==> src/rtl/cordic_vect_if.sv <==
// Bus bundle for the cordic_vect complex-to-polar converter.
// master drives the sample and the start strobe; slave returns magnitude/phase.
interface cordic_vect_if;
    logic signed [15:0] Xre;
    logic signed [15:0] Xim;
    logic               st;
    logic        [16:0] MAG;
    logic        [15:0] PH;
    logic               busy;
    logic               done;

    modport master (output Xre, output Xim, output st,
                    input  MAG, input  PH,  input  busy, input done);
    modport slave  (input  Xre, input  Xim, input  st,
                    output MAG, output PH,  output busy, output done);
endinterface

==> src/rtl/cordic_vect.sv <==
// cordic_vect: iterative CORDIC in vectoring mode, complex sample -> (MAG, PH).
// Optional feature macro: GAIN_COMP_EN adds a GAIN state that removes the
// CORDIC gain from MAG (MAG = x*39797 >> 16). Undefined: MAG is the raw x.
module cordic_vect #(
    parameter int unsigned ITER = 14,
    parameter int unsigned GW   = 2
) (
    input  logic          clk,
    input  logic          rst,
    cordic_vect_if.slave  bus
);
    localparam int unsigned W  = 16 + GW;
    localparam int unsigned CW = 5;

    typedef enum logic [1:0] {IDLE, ROT, GAIN} state_t;

    state_t                state_q;
    logic [CW-1:0]         it_q;
    logic signed [W-1:0]   x_q, y_q;
    logic [15:0]           z_q;
    logic                  zero_q;
    logic [16:0]           mag_q;
    logic [15:0]           ph_q;
    logic                  busy_q, done_q;

    logic signed [W-1:0]   x_d, y_d, x_sh, y_sh, re_ext, im_ext;
    logic [15:0]           z_d;

    // Arctangent table in phase units of 2*pi/2^16
    function automatic logic [15:0] atan_lut(input logic [CW-1:0] i);
        case (i)
            5'd0:    atan_lut = 16'd8192;
            5'd1:    atan_lut = 16'd4836;
            5'd2:    atan_lut = 16'd2555;
            5'd3:    atan_lut = 16'd1297;
            5'd4:    atan_lut = 16'd651;
            5'd5:    atan_lut = 16'd326;
            5'd6:    atan_lut = 16'd163;
            5'd7:    atan_lut = 16'd81;
            5'd8:    atan_lut = 16'd41;
            5'd9:    atan_lut = 16'd20;
            5'd10:   atan_lut = 16'd10;
            5'd11:   atan_lut = 16'd5;
            5'd12:   atan_lut = 16'd3;
            5'd13:   atan_lut = 16'd1;
            5'd14:   atan_lut = 16'd1;
            default: atan_lut = 16'd0;
        endcase
    endfunction

    // Sign extension of the inputs so that negating -32768 is exact
    always_comb begin
        re_ext = {{GW{bus.Xre[15]}}, bus.Xre};
        im_ext = {{GW{bus.Xim[15]}}, bus.Xim};
    end

    // One micro-rotation driving y towards zero
    always_comb begin
        x_sh = x_q >>> it_q;
        y_sh = y_q >>> it_q;
        x_d  = x_q;
        y_d  = y_q;
        z_d  = z_q;
        if (!y_q[W-1]) begin
            x_d = x_q + y_sh;
            y_d = y_q - x_sh;
            z_d = z_q + atan_lut(it_q);
        end else begin
            x_d = x_q - y_sh;
            y_d = y_q + x_sh;
            z_d = z_q - atan_lut(it_q);
        end
    end

`ifdef GAIN_COMP_EN
    logic [32:0] prod;

    // Gain compensation: unsigned 17x16 multiply, truncated by 16 bits
    always_comb begin
        prod = 33'(x_q[16:0]) * 33'(17'd39797);
    end
`endif

    // Control FSM with datapath and registered outputs
    always_ff @(posedge clk) begin
        if (rst) begin
            state_q <= IDLE;
            it_q    <= '0;
            x_q     <= '0;
            y_q     <= '0;
            z_q     <= '0;
            zero_q  <= 1'b0;
            mag_q   <= '0;
            ph_q    <= '0;
            busy_q  <= 1'b0;
            done_q  <= 1'b0;
        end else begin
            done_q <= 1'b0;
            case (state_q)
                IDLE: begin
                    if (bus.st) begin
                        // Pre-rotate the left half plane by pi
                        if (bus.Xre[15]) begin
                            x_q <= -re_ext;
                            y_q <= -im_ext;
                            z_q <= 16'h8000;
                        end else begin
                            x_q <= re_ext;
                            y_q <= im_ext;
                            z_q <= 16'h0000;
                        end
                        zero_q  <= (bus.Xre == 16'sd0) && (bus.Xim == 16'sd0);
                        it_q    <= '0;
                        busy_q  <= 1'b1;
                        state_q <= ROT;
                    end
                end
                ROT: begin
                    if (it_q == CW'(ITER)) begin
`ifdef GAIN_COMP_EN
                        state_q <= GAIN;
`else
                        mag_q   <= zero_q ? 17'd0 : x_q[16:0];
                        ph_q    <= zero_q ? 16'd0 : z_q;
                        busy_q  <= 1'b0;
                        done_q  <= 1'b1;
                        state_q <= IDLE;
`endif
                    end else begin
                        x_q  <= x_d;
                        y_q  <= y_d;
                        z_q  <= z_d;
                        it_q <= it_q + CW'(1);
                    end
                end
`ifdef GAIN_COMP_EN
                GAIN: begin
                    mag_q   <= zero_q ? 17'd0 : prod[32:16];
                    ph_q    <= zero_q ? 16'd0 : z_q;
                    busy_q  <= 1'b0;
                    done_q  <= 1'b1;
                    state_q <= IDLE;
                end
`endif
                default: state_q <= IDLE;
            endcase
        end
    end

    assign bus.MAG  = mag_q;
    assign bus.PH   = ph_q;
    assign bus.busy = busy_q;
    assign bus.done = done_q;
endmodule

==> src/flat_wrapper.sv <==
// flat-port wrapper written by rule: the top's interface ports become plain ports
module cordic_vect_flat 
#(
    parameter int unsigned ITER = 14,
    parameter int unsigned GW   = 2
)
  (clk, rst, bus_Xre, bus_Xim, bus_st, bus_MAG, bus_PH, bus_busy, bus_done);
  cordic_vect_if bus_i ();
  input  logic clk;
  input  logic rst;
  input wire logic [$bits(bus_i.Xre)-1:0] bus_Xre;
  input wire logic [$bits(bus_i.Xim)-1:0] bus_Xim;
  input wire logic [$bits(bus_i.st)-1:0] bus_st;
  output wire logic [$bits(bus_i.MAG)-1:0] bus_MAG;
  output wire logic [$bits(bus_i.PH)-1:0] bus_PH;
  output wire logic [$bits(bus_i.busy)-1:0] bus_busy;
  output wire logic [$bits(bus_i.done)-1:0] bus_done;
  assign bus_i.Xre = bus_Xre;
  assign bus_i.Xim = bus_Xim;
  assign bus_i.st = bus_st;
  assign bus_MAG = bus_i.MAG;
  assign bus_PH = bus_i.PH;
  assign bus_busy = bus_i.busy;
  assign bus_done = bus_i.done;
  cordic_vect #(.ITER(ITER), .GW(GW)) u_core (.clk(clk), .rst(rst), .bus(bus_i));
endmodule
==> config.mk <==
export PLATFORM = asap7
export DESIGN_NAME = cordic_vect_flat
export DESIGN_NICKNAME = d
export VERILOG_FILES = /design/src/rtl/cordic_vect_if.sv /design/src/rtl/cordic_vect.sv /design/src/flat_wrapper.sv
export SDC_FILE = /design/constraint.sdc
export NUM_CORES = 1
export LEC_CHECK = 0
export BUFFER_PORTS_ARGS = -buffer_cell BUFx2_ASAP7_75t_R
export CORE_UTILIZATION = 63
export CORNER = WC
export CTS_BUF_LIST = BUFx8_ASAP7_75t_R BUFx16f_ASAP7_75t_R
export DETAILED_ROUTE_END_ITERATION = 8
export PLACE_DENSITY = 0.81
export SLEW_MARGIN = 20
export SYNTH_ARGS = -nofsm -noshare
export SYNTH_HDL_FRONTEND = slang
export SYNTH_SLANG_ARGS = --single-unit
==> constraint.sdc <==
# times in ps, capacitances in fF
create_clock -name clk -period 1280 [get_ports clk]
set_input_delay 256 -clock clk [delete_from_list [all_inputs] [get_ports clk]]
set_output_delay 256 -clock clk [all_outputs]
set_load 1 [all_outputs]
==> results of run 1 <==
[placed cells by master, fill, tap and decap left out, types with 3 or more instances in the layout]
cell       synthesis  final
AO22x1            13     13
NAND3x1            8      8
CKINVDCx8          0      3
BUFx3              8      4
OA21x2           133    133
OR3x1             96     96
AO32x1            13     13
AO21x1           103    103
AO31x2             5      5
XNOR2x2           98     98
AND4x1            11     11
AOI21x1           27     27
NOR3x1             6      6
OA22x2             6      6
XNOR2x1            6      6
OR2x2             34     34
AOI221x1           4      4
OA211x2           90     90
AOI211x1          15     15
OAI21x1           28     28
AND2x2            88     88
AOI22x1            6      6
MAJx2             43     43
INVx1            131    129
DFFHQNx2           0      3
INVx2              2      3
BUFx8              0      9
NAND2x1          100    100
AO221x1           16     16
AO211x2            6      6
XOR2x2            16     16
AND5x1             5      5
BUFx2            108     82
OA31x2            16     16
AND3x1            71     71
OR4x1             12     12
NOR2x1            59     59
FAx1               7      7
DFFHQNx1         107    102
OR5x1             13     13
[layout make-up]
type	instances	area, um2
flip-flops and latches	107	31.3
clock buffers	9	1.57
well taps	122	3.56
inverters	133	5.89
repair buffers	92	7.38
multi-input cells	1163	130
fillers	1508	93.2
clock inverters	7	1.72
[worst max-delay path by stage]
stage	end	slack, ps	cells past startpoint
floorplan	u_core.z_q[13]	161	23
global placement	u_core.y_q[15]	186	16
detailed placement	u_core.y_q[16]	176	16
CTS	u_core.y_q[16]	171	16
global route	u_core.x_q[17]	136	19
finish	u_core.y_q[16]	154	16
[worst min-delay path: cells and delay by family (launching register included)]
family | cells | cell delay (ps)
AO/OA/AOI/OAI | 1 | 36
AND/OR/NAND/NOR | 1 | 12
flip-flops | 1 | 80
[power by group]
part / switching [W] / total (W) / internal, W
clock: 0.0000338 / 0.0000570 / 0.0000232
sequential: 0.0000141 / 0.000105 / 0.0000904
combinational: 0.000157 / 0.000332 / 0.000173
[per-layer routing]
layer / GRT usage, % / vias up / routed length, um
M1: - / 5316 / -
M2: 32.5 / 7666 / 1420
M3: 29.7 / 1180 / 2090
M4: 3.19 / 108 / 557
M5: 2.87 / 0 / 118
M6: 0 / 0 / 0
M7: 0 / - / 0
[through the flow]
step / total power (W) / std cells / setup WS (ps) / util, %
floorplan: 0.000406 / 1525 / 161 / -
global route: 0.000508 / 1633 / 136 / 66.1
global placement: 0.000432 / 1613 / 186 / 64.6
detailed placement: 0.000435 / 1613 / 176 / 64.6
CTS: 0.000490 / 1629 / 171 / 65.8
finish: 0.000494 / 1633 / 154 / 66.1
[kinds of logic (layout without fill, tap and decap cells)]
family,count (synthesis),after routing,synth area share [%]
AOI/OAI and AO/OA,488,488,32.5
xor gates and xnor gates,120,120,10.9
adders and majority gates,50,50,4.00
buffers and inverters,255,241,8.71
DFF,107,107,17.6
and+or+nand+nor,505,505,26.2
==> qor.yml, run 1 <==
critPathCaptureType: "flop"
hold_buffers: 0
cts_tree: "done"
yosys_most_used_dff: "DFFHQNx1"
synth_top_area_share_pct: 17.6
die_w_um: 18.8
final_max_slew_viol_count: 0
area_growth_pct: 2.72
layout.nets: 1548
synth_commonest_cells: "OA21x2 (133), INVx1 (131), BUFx2 (108)"
num_rows: 61
max_cap_violations: 0
via_per_inst: 8.74
synthesis.nets: 1567
die_h_um: 18.8
slowest_stage: "DFFHQNx3"
drcViolationCount: 0
die_area_um2: 352
numClockSinks: 107
holdPathEnd: "u_core.bus.PH[3]"
dr.pass1.iters: 4
finalInstanceArea_um2: 182
grt_pass1_vias: 12100
cts_max_level: 3
hold_path_startpoint: "u_core.bus.PH[3]"
worst-slew-pin-transition_ps: 221
required_ps: 1343
vdd_drop_max_mv: 1.52
post-cts-setup-buffers: 0
grt_pass1_wl_um: 6340
seq_area_frac_synth_pct: 17.6
syn_area_um2: 177
grt_use_total_pct: 14.1
diodes: 0
crit_fanout: 47
yosysTopAreaCell: "DFFHQNx1"
grt_max_degree: 62
place_area_um2: 178
setup_viol: 0
cp_num_buf_inv: 1
drive_gt1_share_pct: 43.6
crit_start: "u_core.it_q[1]"
r2r_end: "u_core.y_q[16]"
syn_inst: 1525
start_util_pct: 64.3
crit_path_cell_trace: "BUFx5 > NAND2x1 > OA211x2 > AO21x1 > OA211x2 > OR3x1 > OR5x1 > OR3x1 > OA21x2 > XNOR2x2 > XNOR2x2 > AOI211x1 > OR4x1 > OA21x2 > XOR2x2 > AO22x1"
p_leak_nw: 2210
synth_cell_types: 45
vias: 14300
drtIter0Drc: 420
worst-r2r-cell-count: 16
critPathMaxStageDelay_ps: 156
period_share_pct: 88.0
synth_async_sr_flop_share_pct: 0
ctsResizeCount: 0
skew_ps: 7.90
yosys-top-cells-area: "DFFHQNx1 (18%), XNOR2x2 (8.9%), OA21x2 (7.7%)"
io_pins: 70
gp_routability_congestion: 0.640
drtAntennaViolNets: 0
core_um2: 275
pwr_density_cell_mw_per_mm2: 2720
slew_headroom_pct: 30.8
clkTransAtPathRegs_ps: 34
clock_latency_ps: 85
regToRegStartpoint: "u_core.it_q[1]"
status: "finished clean"
overflow: 0
crit_type: "flop to flop"
ys_seq_elements: 107
cp_data_arrival_time_ps: 1189
synth_area_per_cell_um2: 0.116
cts_buffer_depth: 2
cts_buffers: 9
dp_hpwl_um: 3170
wire_per_inst_um: 2.56
crit_path_start_kind: "flop"
finalHoldViolCount: 0
setup_tns_ps: 0
portBuffers: 69
rsz0062_at_grt: "no"
synth_most_common_cell: "OA21x2"
max_freq_mhz: 888
reg2reg_slack_ps: 154
wl_um: 4180
hold_class: "flop to flop"
fin_crit_ps: 1126
yosys_warnings: 1
crit_family: "simple AND/OR/NAND/NOR gates"
holdPathStages: 2
cts_root_buffer: "BUFx8"
whs_ps: 103
(Power assumes the default switching activity.)
==> inputs of run 2 (changes only) <==
--- a/config.mk
+++ b/config.mk
@@ -6,11 +6,12 @@
 export NUM_CORES = 1
 export LEC_CHECK = 0
 export BUFFER_PORTS_ARGS = -buffer_cell BUFx2_ASAP7_75t_R
-export CORE_UTILIZATION = 63
+export CORE_UTILIZATION = 27
 export CORNER = WC
 export CTS_BUF_LIST = BUFx8_ASAP7_75t_R BUFx16f_ASAP7_75t_R
 export DETAILED_ROUTE_END_ITERATION = 8
-export PLACE_DENSITY = 0.81
+export GPL_TIMING_DRIVEN = 0
+export PLACE_DENSITY = 0.41
 export SLEW_MARGIN = 20
 export SYNTH_ARGS = -nofsm -noshare
 export SYNTH_HDL_FRONTEND = slang
==> run 2 against run 1 <==
Highest routed layer is now M6. Flip-flop and latch count is the same. Count of clock-buffer cells in the layout grew 1. Critical path type unchanged. Register-to-register slack worse by 81 ps. Die area rose by 120%. Largest power group unchanged.
==> qor.yml, run 2 (synthesized netlist as in run 1, its figures left out) <==
status: "finished clean"
slowest_stage: "BUFx3"
portBuffers: 68  # -1.4%
drtIter0Drc: 313  # -25%
cts_buffer_depth: 2  # unchanged
crit_path_cell_trace: "BUFx2 > BUFx2 > BUFx2 > BUFx3 > AO21x1 > AO21x1 > FAx1 > FAx1 > INVx1 > FAx1 > FAx1 > MAJx2 > MAJx2 > MAJx2 > MAJx2 > MAJx2 > MAJx2 > MAJx2 > MAJx2 > AND5x1 > OR3x1 > AO21x1"
final_cell_mix: "BUFx2 (174), OA21x2 (133), INVx1 (131)"
io_pins: 70  # unchanged
wl_um: 6410  # +53%
dr.pass1.iters: 4  # unchanged
wl_m4_um: 554  # -0.54%
final_max_slew_viol_count: 0  # unchanged
die_area_um2: 761  # +120%
p_sw_w: 0.000219  # +6.7%
hold_class: "flop to flop"
gp_routability_congestion: 0.619  # -3.2%
drcViolationCount: 0  # unchanged
multi_input_area_um2: 130  # unchanged
p_sw_share_pct: 42.4  # +0.89 points
overflow: 0  # unchanged
via_per_inst: 8.26  # -5.5%
period_share_pct: 94.3  # +6.4 points
worst-slew-pin-transition_ps: 158  # -63.3 ps
seqPwrFrac_pct: 19.8  # -1.4 points
p_leak_nw: 2340  # +6.2%
start_util_pct: 27.3  # -37 points
vdd_drop_max_mv: 0.728  # -52%
diodes: 0  # unchanged
cts_root_buffer: "BUFx8"
hold_buffers: 0  # unchanged
power.internal_w: 0.000295  # +2.8%
area_growth_pct: 8.62
layout.nets: 1645  # +6.3%
grt_use_total_pct: 9.88  # -4.2 points
place_ws_ps: 5.64  # -171 ps
required_ps: 1369  # +26 ps
crit_fanout: 19  # -60%
crit_path_start_kind: "flop"
die_h_um: 27.6  # +47%
cts_buffers: 9  # unchanged
setup_tns_ps: 0  # unchanged
finalInstanceArea_um2: 192  # +5.7%
regArea_um2: 31.2  # -0.33%
crit_type: "flop to flop"
instances_no_fill: 1844  # +13%
drive_gt1_share_pct: 46.6  # +3.0 points
cts_max_level: 3  # unchanged
num_rows: 94  # +54%
finalHoldViolCount: 0  # unchanged
vias: 15200  # +6.7%
critPathMaxStageDelay_ps: 84  # -72 ps
final_util_pct: 29.6  # -36 points
core_um2: 648  # +140%
grt_max_degree: 22  # -65%
slew_headroom_pct: 50.6  # +20 points
pwr_density_cell_mw_per_mm2: 2690  # -1.3%
place_area_um2: 189  # +6.3%
max_freq_mhz: 828  # -6.7%
numClockSinks: 107  # unchanged
wire_per_inst_um: 3.48  # +36%
grt_pass1_wl_um: 8850  # +40%
fin_crit_ps: 1207  # +81.4 ps
crit_top_cell: "MAJx2"
combPwrFrac_pct: 68.2  # +1.0 points
drtAntennaViolNets: 0  # unchanged
layout_commonest_cell: "BUFx2"
setup_slack_ps: 72.5  # -81.4 ps
setup_viol: 0  # unchanged
fillers: 3194  # +110%
rsz0062_at_grt: "no"
clkTransAtPathRegs_ps: 36  # +2 ps
cp_data_arrival_time_ps: 1297  # +108 ps
clock_latency_ps: 91  # +6 ps
cts_tree: "done"
dp.cells: 1829  # +13%
dp_hpwl_um: 5110  # +61%
wl_m3_um: 3030  # +45%
wl_m2_um: 2730  # +92%
grt_pass1_vias: 12900  # +6.1%
skew_ps: 9.48  # +1.58 ps
clock_power_share_pct: 12.0  # +0.5 points
die_w_um: 27.6  # +47%
critPathCaptureType: "flop"
max_cap_violations: 0  # unchanged
-- run 2: worst max-delay path: cells and delay by family, from the launching register on --
family	cells	cell delay (ps)
compound gates	3	110
flops	1	78
buf+inv	5	330
fa+ha+maj	12	591
simple gates	2	86
-- run 2: per-layer routing --
metal | up-vias | global-route usage, % | part of all wire (%)
M5 | 2 | 1.31 | 1.4
M4 | 70 | 2.87 | 8.6
M1 | 5509 | - | -
M7 | - | 0 | 0
M3 | 867 | 19.6 | 47
M2 | 8777 | 24.2 | 43
M6 | 0 | 0 | 0.11
-- run 2: power groups by stage --
stage,registers [W],clock network (W),logic (W)
global placement,0.000105,0,0.000349
floorplan,0.000102,0,0.000304
global route,0.000103,0.0000654,0.000366
CTS,0.000102,0.0000634,0.000351
finish,0.000102,0.0000621,0.000352
detailed placement,0.000105,0,0.000350
-- run 2: through the flow --
step | power, W | hold slack (ps)
global placement | 0.000454 | 102
detailed placement | 0.000455 | 103
CTS | 0.000516 | 104
finish | 0.000516 | 104
global route | 0.000534 | 108
floorplan | 0.000406 | 99.0
-- run 2: path summary, 6_finish.rpt --
| path | start | to | slack, ps | depth (start not counted) |
|---|---|---|---|---|
| min reg2reg | u_core.bus.PH[10] | u_core.bus.PH[10] | 104 | 2 |
| max | u_core.y_q[17] | u_core.z_q[13] | 73 | 22 |
| min | u_core.bus.PH[10] | u_core.bus.PH[10] | 104 | 2 |
| max reg2reg | u_core.y_q[17] | u_core.z_q[13] | 73 | 22 |
-- run 2: cell type report --
type | count | area share [%]
Inverter | 133 | 3.04
Timing Repair Buffer | 68 | 2.58
Multi-Input combinational cell | 1163 | 67.8
Clock inverter | 6 | 0.820
Sequential cell | 107 | 16.2
Tap cell | 236 | 3.58
Buffer | 121 | 4.95
Clock buffer | 10 | 0.987
-- run 2: what timing repair did --
item,in CTS,in global routing
endpoints found under the setup margin,0,1
resized for setup,0,1
setup buffers,0,0
==> inputs of run 3 (changes only) <==
--- a/config.mk
+++ b/config.mk
@@ -5,6 +5,7 @@
 export SDC_FILE = /design/constraint.sdc
 export NUM_CORES = 1
 export LEC_CHECK = 0
+export ABC_CLOCK_PERIOD_IN_PS = 1280
 export BUFFER_PORTS_ARGS = -buffer_cell BUFx2_ASAP7_75t_R
 export CORE_UTILIZATION = 27
 export CORNER = WC
@@ -12,6 +13,8 @@
 export DETAILED_ROUTE_END_ITERATION = 8
 export GPL_TIMING_DRIVEN = 0
 export PLACE_DENSITY = 0.41
+export RECOVER_POWER = 100
+export SKIP_CTS_REPAIR_TIMING = 1
 export SLEW_MARGIN = 20
 export SYNTH_ARGS = -nofsm -noshare
 export SYNTH_HDL_FRONTEND = slang
==> run 3 against run 2 <==
Clock skew about the same. Power down 0.13%. Clock power is essentially flat. Critical path depth stayed put. Sequential power about the same. Cell count stayed put. Global-route usage unchanged. Worst hold slack unchanged. Sequential share of layout area about the same. Maximum frequency hardly changed. Critical path type unchanged. Largest cell class unchanged. Highest routed layer unchanged.
==> qor.yml, run 3 (synthesized netlist as in run 1, its figures left out) <==
r2r_end: "u_core.z_q[13]"
cts_buffers: 9  # unchanged
setup_viol: 0  # unchanged
slew_headroom_pct: 50.5  # -0.070 points
worst-slew-pin-transition_ps: 158  # +0.226 ps
crit_type: "flop to flop"
cts_max_level: 3  # unchanged
final_cell_mix: "BUFx2 (177), OA21x2 (133), INVx1 (131)"
die_w_um: 27.6  # unchanged
grtUsagem4_pct: 2.87  # unchanged
clkTransAtPathRegs_ps: 36  # about the same
start_util_pct: 27.3  # unchanged
power_w: 0.000515  # -0.13%
vdd_drop_max_mv: 0.720  # -1.1%
die_h_um: 27.6  # unchanged
crit_fanout: 19  # unchanged
holdPathStages: 2  # unchanged
hold_path_startpoint: "u_core.bus.PH[10]"
p_sw_w: 0.000219  # -0.15%
layout_commonest_cell: "BUFx2"
clock_power_share_pct: 12.1  # about the same
use_m3_pct: 19.6  # unchanged
num_rows: 94  # unchanged
p_sw_share_pct: 42.4  # about the same
critPathCaptureType: "flop"
gp_routability_congestion: 0.619  # unchanged
worst-r2r-cell-count: 22  # unchanged
drcViolationCount: 0  # unchanged
overflow: 0  # unchanged
grt_pass1_wl_um: 8850  # unchanged
fillers: 3194  # unchanged
wl_um: 6410  # about the same
dp.cells: 1829  # unchanged
io_pins: 70  # unchanged
die_area_um2: 761  # unchanged
clock_latency_ps: 91  # about the same
p_leak_nw: 2340  # -0.13%
period_share_pct: 94.3  # about the same
max_cap_violations: 0  # unchanged
final_max_slew_viol_count: 0  # unchanged
area_growth_pct: 8.53  # about the same
crit_path_start_kind: "flop"
drtIter0Drc: 306  # -2.2%
skew_ps: 9.50  # +0.0192 ps
core_um2: 648  # unchanged
regToRegStartpoint: "u_core.y_q[17]"
drive_gt1_share_pct: 46.5  # -0.062 points
finalHoldViolCount: 0  # unchanged
setup_tns_ps: 0  # unchanged
required_ps: 1369  # about the same
holdPathEnd: "u_core.bus.PH[10]"
place_area_um2: 189  # unchanged
grt_pass1_vias: 12900  # unchanged
instances_no_fill: 1844  # unchanged
seqPwrFrac_pct: 19.8  # about the same
wire_per_inst_um: 3.48  # about the same
busiest_layer: "M2"
grt_use_total_pct: 9.88  # unchanged
status: "finished clean"
rsz0062_at_grt: "no"
combPwrFrac_pct: 68.1  # about the same
cts_buffer_depth: 2  # unchanged
hold_class: "flop to flop"
numClockSinks: 107  # unchanged
m2_usage_pct: 24.2  # unchanged
dp_hpwl_um: 5110  # unchanged
max_freq_mhz: 828  # about the same
dr.pass1.iters: 4  # unchanged
layout.nets: 1645  # unchanged
fin_crit_ps: 1207  # -0.0959 ps
cts_root_buffer: "BUFx8"
grt_max_degree: 22  # unchanged
power.internal_w: 0.000294  # -0.11%
diodes: 0  # unchanged
pwr_density_cell_mw_per_mm2: 2680  # about the same
reg2reg_slack_ps: 73  # about the same
cts_tree: "done"
finalInstanceArea_um2: 192  # about the same
cp_data_arrival_time_ps: 1296  # about the same
portBuffers: 68  # unchanged
via_per_inst: 8.27  # +0.21%
vias: 15300  # +0.21%
drtAntennaViolNets: 0  # unchanged
run 3: routing by layer:
layer	routed length, um	part of all wire [%]	up-vias
M2	2740	43	8793
M1	-	-	5510
M7	0	0	-
M5	87	1.4	2
M4	551	8.6	70
M6	7	0.11	0
M3	3030	47	882
run 3: per-stage QoR:
stage	worst slack (ps)	util, %	hold slack (ps)
final	72.6	29.6	104
after global placement	3.23	29.1	102
after CTS	2.27	29.6	104
after global routing	22.7	29.6	108
after detailed placement	5.64	29.1	103
after floorplan	161	-	99.0
run 3: worst max-delay path by stage:
stage | startpoint | slack (ps) | endpoint
after CTS | u_core.y_q[17] | 2 | u_core.z_q[13]
final | u_core.y_q[17] | 73 | u_core.z_q[13]
after global routing | u_core.y_q[17] | 23 | u_core.z_q[13]
after detailed placement | u_core.y_q[17] | 6 | u_core.z_q[13]
after global placement | u_core.y_q[17] | 3 | u_core.z_q[13]
after floorplan | u_core.y_q[17] | 161 | u_core.z_q[13]
run 3: area by class of cell:
cell class	instances	area, um2	area share, %
buffer	121	9.46	4.93
clock buffer	10	1.90	0.988
clock inverter	6	1.57	0.820
inverter	133	5.85	3.05
multi-input combinational	1163	130	67.8
sequential	107	31.2	16.3
tap	236	6.88	3.59
timing repair buffer	68	4.96	2.58
run 3: power groups by stage:
stage          Clock [W]  Combinational (W)  Sequential [W]
2_1_floorplan          0           0.000304        0.000102
3_3_place_gp           0           0.000349        0.000105
3_5_place_dp           0           0.000350        0.000105
4_1_cts        0.0000634           0.000351        0.000102
5_1_grt        0.0000654           0.000365        0.000103
6_report       0.0000622           0.000351        0.000102
run 3: worst max-delay path: stages, from the launching register on:
cell	delay [ps]
DFFHQNx1	78
BUFx2	58
BUFx2	79
BUFx2	82
BUFx3	84
AO21x1	41
AO21x1	36
FAx1	40
FAx1	40
INVx1	28
FAx1	59
FAx1	64
MAJx2	61
MAJx2	47
MAJx2	45
MAJx2	47
MAJx2	46
MAJx2	47
MAJx2	45
MAJx2	50
AND5x1	42
OR3x1	45
AO21x1	33
